--- config.mk ---
export PLATFORM = ihp-sg13g2
export DESIGN_NAME = counter_mod_param
export DESIGN_NICKNAME = d
export VERILOG_FILES = /design/src/rtl/counter_mod_param.sv
export SDC_FILE = /design/constraint.sdc
export NUM_CORES = 1
export LEC_CHECK = 0
export ABC_AREA = 0
export BUFFER_PORTS_ARGS = -buffer_cell sg13g2_buf_2
export CAP_MARGIN = 20
export CORE_AREA = 17 17 80 83
export CTS_CLUSTER_SIZE = 8
export DETAILED_ROUTE_END_ITERATION = 7
export DIE_AREA = 0 0 97 100
export GPL_TIMING_DRIVEN = 0
export PLACE_DENSITY = 0.58
export SETUP_SLACK_MARGIN = 0.05
export SLEW_MARGIN = 20
export SYNTH_ARGS = -nofsm -noshare
export SYNTH_HDL_FRONTEND = slang
export SYNTH_SLANG_ARGS = --single-unit
--- constraint.sdc ---
create_clock -name clock -period 2.6 [get_ports clock]
set_clock_uncertainty 0.05 [all_clocks]
set_input_delay 0.52 -clock clock [delete_from_list [all_inputs] [get_ports clock]]
set_output_delay 0.52 -clock clock [all_outputs]
set_load 0.05 [all_outputs]
--- src/rtl/counter_mod_param.sv ---
`default_nettype none
//------------------------------------------------------------------------------
//  Module      : counter_mod_param
//  Description : Parametrised modulo-N up/down counter for the clock chain,
//                with synchronous clear, range-clamped load, an enable
//                prescaler and a combinational terminal-count carry so that
//                stages can be cascaded (carry -> enable of the next stage).
//  Revision    : 1.0  initial release
//------------------------------------------------------------------------------
module counter_mod_param #(
   parameter int WIDTH    = 6,
   parameter int MODULUS  = 60,
   parameter int PRESCALE = 1
) (
   input  logic             clock,
   input  logic             reset_n,
   input  logic             clear,
   input  logic             load,
   input  logic [WIDTH-1:0] data,
   input  logic             enable,
   input  logic             up_down,
   output logic [WIDTH-1:0] count,
   output logic             carry,
   output logic             load_err
);

   // Highest legal count value; every compare is done at WIDTH bits.
   localparam logic [WIDTH-1:0] c_max_count = WIDTH'(MODULUS - 1);

   // Parameter sanity: an illegal modulus or prescale stops elaboration.
   generate
      if ((MODULUS < 2) || (MODULUS > (2 ** WIDTH))) begin : g_bad_modulus
         $error("counter_mod_param: MODULUS must satisfy 2 <= MODULUS <= 2**WIDTH");
      end
      if (PRESCALE < 1) begin : g_bad_prescale
         $error("counter_mod_param: PRESCALE must be >= 1");
      end
   endgenerate

   logic             tick;
   logic [WIDTH-1:0] count_d, count_q;
   logic             load_err_d, load_err_q;
   logic             load_oor;
   logic             terminal;

   // Prescaler: divides enabled cycles down to count steps. With PRESCALE = 1
   // no register is needed and every enabled cycle is a step.
   generate
      if (PRESCALE > 1) begin : g_prescale
         localparam int c_pre_w = $clog2(PRESCALE);
         localparam logic [c_pre_w-1:0] c_pre_last = c_pre_w'(PRESCALE - 1);

         logic [c_pre_w-1:0] pre_d, pre_q;

         // Next prescaler value: restart on clear/load, advance while enabled.
         always_comb begin
            pre_d = pre_q;
            if (clear || load) begin
               pre_d = '0;
            end else if (enable) begin
               pre_d = (pre_q == c_pre_last) ? '0 : pre_q + c_pre_w'(1);
            end
         end

         // Prescaler register.
         always_ff @(posedge clock or negedge reset_n) begin
            if (!reset_n) begin
               pre_q <= '0;
            end else begin
               pre_q <= pre_d;
            end
         end

         assign tick = enable & (pre_q == c_pre_last);
      end else begin : g_no_prescale
         assign tick = enable;
      end
   endgenerate

   // data == MODULUS-1 is the largest value accepted unchanged.
   assign load_oor = (data > c_max_count);

   // Wrap point depends on the direction currently selected.
   assign terminal = up_down ? (count_q == c_max_count) : (count_q == '0);

   // Carry is combinational so the next stage steps on the same edge as the
   // wrap; clear and load suppress it because they pre-empt the step.
   assign carry = tick & ~clear & ~load & terminal;

   // Next count and load-error flag; priority clear > load > counting.
   always_comb begin
      count_d    = count_q;
      load_err_d = 1'b0;
      if (clear) begin
         count_d = '0;
      end else if (load) begin
         if (load_oor) begin
            count_d    = c_max_count;
            load_err_d = 1'b1;
         end else begin
            count_d = data;
         end
      end else if (tick) begin
         if (up_down) begin
            count_d = (count_q == c_max_count) ? '0 : count_q + WIDTH'(1);
         end else begin
            count_d = (count_q == '0) ? c_max_count : count_q - WIDTH'(1);
         end
      end
   end

   // Count and load-error registers.
   always_ff @(posedge clock or negedge reset_n) begin
      if (!reset_n) begin
         count_q    <= '0;
         load_err_q <= 1'b0;
      end else begin
         count_q    <= count_d;
         load_err_q <= load_err_d;
      end
   end

   assign count    = count_q;
   assign load_err = load_err_q;

endmodule
`default_nettype wire
== Yosys cells after proc, flatten, opt, wreduce, memory -nomap -nowiden ==
Index checks and enable logic that the tools add are counted.

* Output and inout port bits: 8
* Logic and storage cells: 24
* Bits in registers: 7
* Input bits: 12

* $lt $le $gt $ge: 1
* Equality and inequality tests: 1
* Bitwise gates (word level): 5
* Mux-type cells: 11
* Reduce and logical (&&, ||, !) cells: 2
* $add $sub $neg: 2

{| class="wikitable"
|+ Operator list
! kind !! count
|-
| $mux 6 || 7
|-
| $add 6x1->6 const B || 1
|-
| $eq 6x6->1 const B || 1
|-
| $gt 6x6->1 const B || 1
|-
| $logic_not 6->1 || 1
|-
| $sub 6x1->6 const B || 1
|-
| $mux 1 || 4
|-
| $and 1x1->1 || 3
|-
| $reduce_bool 3->1 || 1
|-
| $not 1->1 || 2
|}

== Depth between registers and ports, before layout ==
* Word-level depth: 6
* Gate-level depth with buffers: 5
* Depth with buffers taken out: 4

== Least setup slack after synthesis ==
Ideal clock, no wire load.

* Path kind: input port to output port
* Start: input port up_down
* End: output port carry
* Setup slack: 0.524 ns
* Required time: 2.030 ns
* Buffers on the path: 1
* Stages on the path: 5
* Arrival time: 1.506 ns
* Path through: buf_4 -> or4_2 -> nor4_1 -> a21oi_1 -> nor3_1

* Longest elaborated chain between the ends: 2

{| class="wikitable"
|+ Ends and longest elaborated chain
! what !! line !! source
|-
| from (decl) || 21 || <nowiki>input logic up_down,</nowiki>
|-
| $mux 1 || 84 || <nowiki>assign terminal = up_down ? (count_q == c_max_count) : (count_q == '0);</nowiki>
|-
| $and 1x1->1 || 88 || <nowiki>assign carry = tick & ~clear & ~load & terminal;</nowiki>
|-
| to (decl) || 23 || <nowiki>output logic carry,</nowiki>
|}

Every way passes these cells.

== Worst setup path after layout ==
Ends and elaborated chain as after synthesis.

==> results.md <==
- Commonest cells after routing, fill and taps aside: buf_2 (20), buf_1 (12), nor3_1 (8), nor2_1 (7), dfrbpq_1 (7)
- Root Buffer: buf_2
- Hold path depth: 2
- Largest net degree at the start of global routing: 9
- Clk buf depth: 2
- DRC errors left: 0
- Inserted Diodes: 0
- Mux contribution to synthesized area: between 3 and 4%
- DP Wirelength: ~2.1 mm
- Comb pwr share: 27.7%
- Final max-slew violation count: 0
- Simple logic cell fraction of the synthesized area: between 30% and 40%
- Via Count: roughly 650
- Largest family of logic cells by synthesized area: simple AND/OR/NAND/NOR gates
- GPL Wtd Cong: roughly 0.51
- Overall die height: approximately 100 microns
- Port Buffers: 17
- Unrepaired setup endpoints after global routing: false
- Sw Share: between 20% and 30%
- PD cells: slightly above 200 nW/um^2
- Worst Reg-to-Reg Cells: 6
- Tap cells: 0
- Synth Cell Area: around 1100 sq um
- Compound-Gate Fraction of Synth Area: between 15 and 20%
- Netlist cell types: 27
- Vias in the first global route: 682
- All-Layer GR Usage: roughly 4%
- First-pass iteration count of the detailed router: 4
- Core footprint: about 3800 sq um
- Setup_tns: 0 ps
- Worst vdd ir: 0.760 mV
- Predominant post-synthesis flop cell: dfrbpq_1
- Share of cells above drive strength 1: 24.5%
- Initial Util: just under 30%
- CP max FO: 8
- Area of the multi-input gates: between 600 and 700 sq um
- Synth Area per Inst: about 14 sq um
- DIE WIDTH: slightly below 100 microns
- Max-fanout violation count: 0
- Vias per cell: 5.95
- Nets@finish: ~120
- Power share of the clock group: 16.9%
- Part of the power in registers: 55.4%
- CP arrival: 1500 ps
- WS Path Type: primary input to primary output
- Worst Tran Pin Value: ~220 ps
- H-Tree Depth: 1
- Wirelength per Cell: around 23 microns
- Final Hold Viols: 0
- # rows: 16
- Static Leakage: around 0.15 uW
- Hold buffer count at cts: 0
- Int Pwr: about 210 uW
- Skew-Pair Late Insertion Delay: approximately 150 ps
- # Post-CTS Setup Buffers: 0
- CTS tree: done
- Post-synthesis cell count: slightly above 80
- Maxcap violations: 0
- Antenna viol nets, final: 0
- Ports: 20
- Post-cts sizing count: 0
- Antenna violations before repair: 0
- Clk sinks: 7
- Global-route wire length before repair: around 4 mm
- Sequential area share after synthesis: 30.7%
- CP Data Required Time: 2030 ps
- Post-synthesis register bit count: 7
- Max-slew headroom: about 90%
- Setup crit start kind: primary input
- P&R area growth vs syn: 21.9%
- Final worst path period need: just over 2000 ps
- Syn Nets: 93
- Commonest non-fill, non-tap cell in the layout: buf_2
- Peak Freq: just under 0.5 GHz
- CTS Buf Count: 3
- Reg area: 343 sq um
- Status: finished, final reports clean
- Switching power: 73.0 uW
- Xor and xnor fraction of the mapped netlist area: approximately 4%
- Final Cycle Share: between 70% and 80%
- Fillers: 270
- CTS clk-pin slew, worst paths: 40 ps
- Endpoint class of the critical path: primary output
- Die area: 9700 sq um
- Synth warn: 1
- Initial DRC count: 36
- Total Routed Length: 2.57 mm
- Worst min path class: flop to flop
- Final Setup Violations: 0
- Total congestion overflow: 0
- Final core occ: roughly 36%
-- synth_stat cells (2+ instances only) --
library cell  count  area [sq um]
nor2_1            7          50.8
and3_1            2          25.4
nor2b_1           2          18.1
buf_1             4          29.0
o21ai_1           6          54.4
nand2b_1          2          18.1
xnor2_1           2          29.0
mux2_1            2          36.3
nand3_1           6          54.4
dfrbpq_1          7           343
and2_1            2          18.1
or2_1             2          18.1
nor3_1            8          72.6
inv_1             4          21.8
a221oi_1          4          58.1
buf_8             2          47.2
nor4_1            3          32.7
a21oi_1           5          45.4
nand2_1           3          21.8
-- cell families (layout without fill, tap and decap cells) --
family | Yosys count | in the layout
flip-flops | 7 | 7
AO/OA/AOI/OAI | 16 | 16
multiplexers | 2 | 2
AND/OR/NAND/NOR | 42 | 42
buffers and inverters | 11 | 40
XOR/XNOR | 3 | 3
-- flip-flops by register name (all words and copies together) (netlist names) --
register  flops
count         6
load_err      1
-- through the flow --
step / setup WS, ps / power, uW / instance area (sq um) / hold WS (ps) / instances
global route: 475 / 298 / 1360 / 371 / 110
finish: 531 / 283 / 1360 / 333 / 110
global placement: 696 / 232 / 1270 / 394 / 98
floorplan: 524 / 211 / 1120 / 482 / 81
CTS: 527 / 286 / 1360 / 333 / 110
detailed placement: 530 / 237 / 1330 / 317 / 106
-- critical path: stages --
cell and delay [ps]:
buf_4 60, buf_1 140, or4_2 280, nor4_1 120, a21oi_1 60, nor3_1 130
buf_2 180
-- routing by layer --
| layer | wire, microns | track usage (%) | vias up |
|---|---|---|---|
| Metal2 | 1310 | 9.70 | 290 |
| Metal3 | 1230 | 6.76 | 10 |
| Metal5 | 0 | 0 | - |
| Metal1 | - | - | 354 |
| Metal4 | 26 | 0 | 0 |
-- worst paths after layout --
path / startpoint / end / slack, ps
worst max-delay path: up_down / carry / 530
worst min-delay path: count[1]$_DFFE_PN0P_ / count[1]$_DFFE_PN0P_ / 330
worst max register to register: count[0]$_DFFE_PN0P_ / count[4]$_DFFE_PN0P_ / 1310
worst min register to register: count[1]$_DFFE_PN0P_ / count[1]$_DFFE_PN0P_ / 330
max in group asynchronous: reset_n / count[4]$_DFFE_PN0P_ / 1920
min in group asynchronous: reset_n / count[2]$_DFFE_PN0P_ / 560
-- final cells by class --
cell class	count	area share, %
inverters	4	1.60
plain buffers	7	6.66
multi-input cells	63	48.6
clock buffers	3	2.00
flip-flops and latches	7	25.2
clock inverters	1	0.399
repair buffers	25	15.6
-- power by group through the flow --
stage	combinational [uW]	clock, uW	sequential [uW]
after floorplan	40.3	0	171
final	78.3	47.9	157
after global placement	72.3	0	160
after detailed placement	78.4	0	159
after CTS	78.7	50.4	157
after global routing	85.1	55.5	157
(Power assumes the default switching activity.)
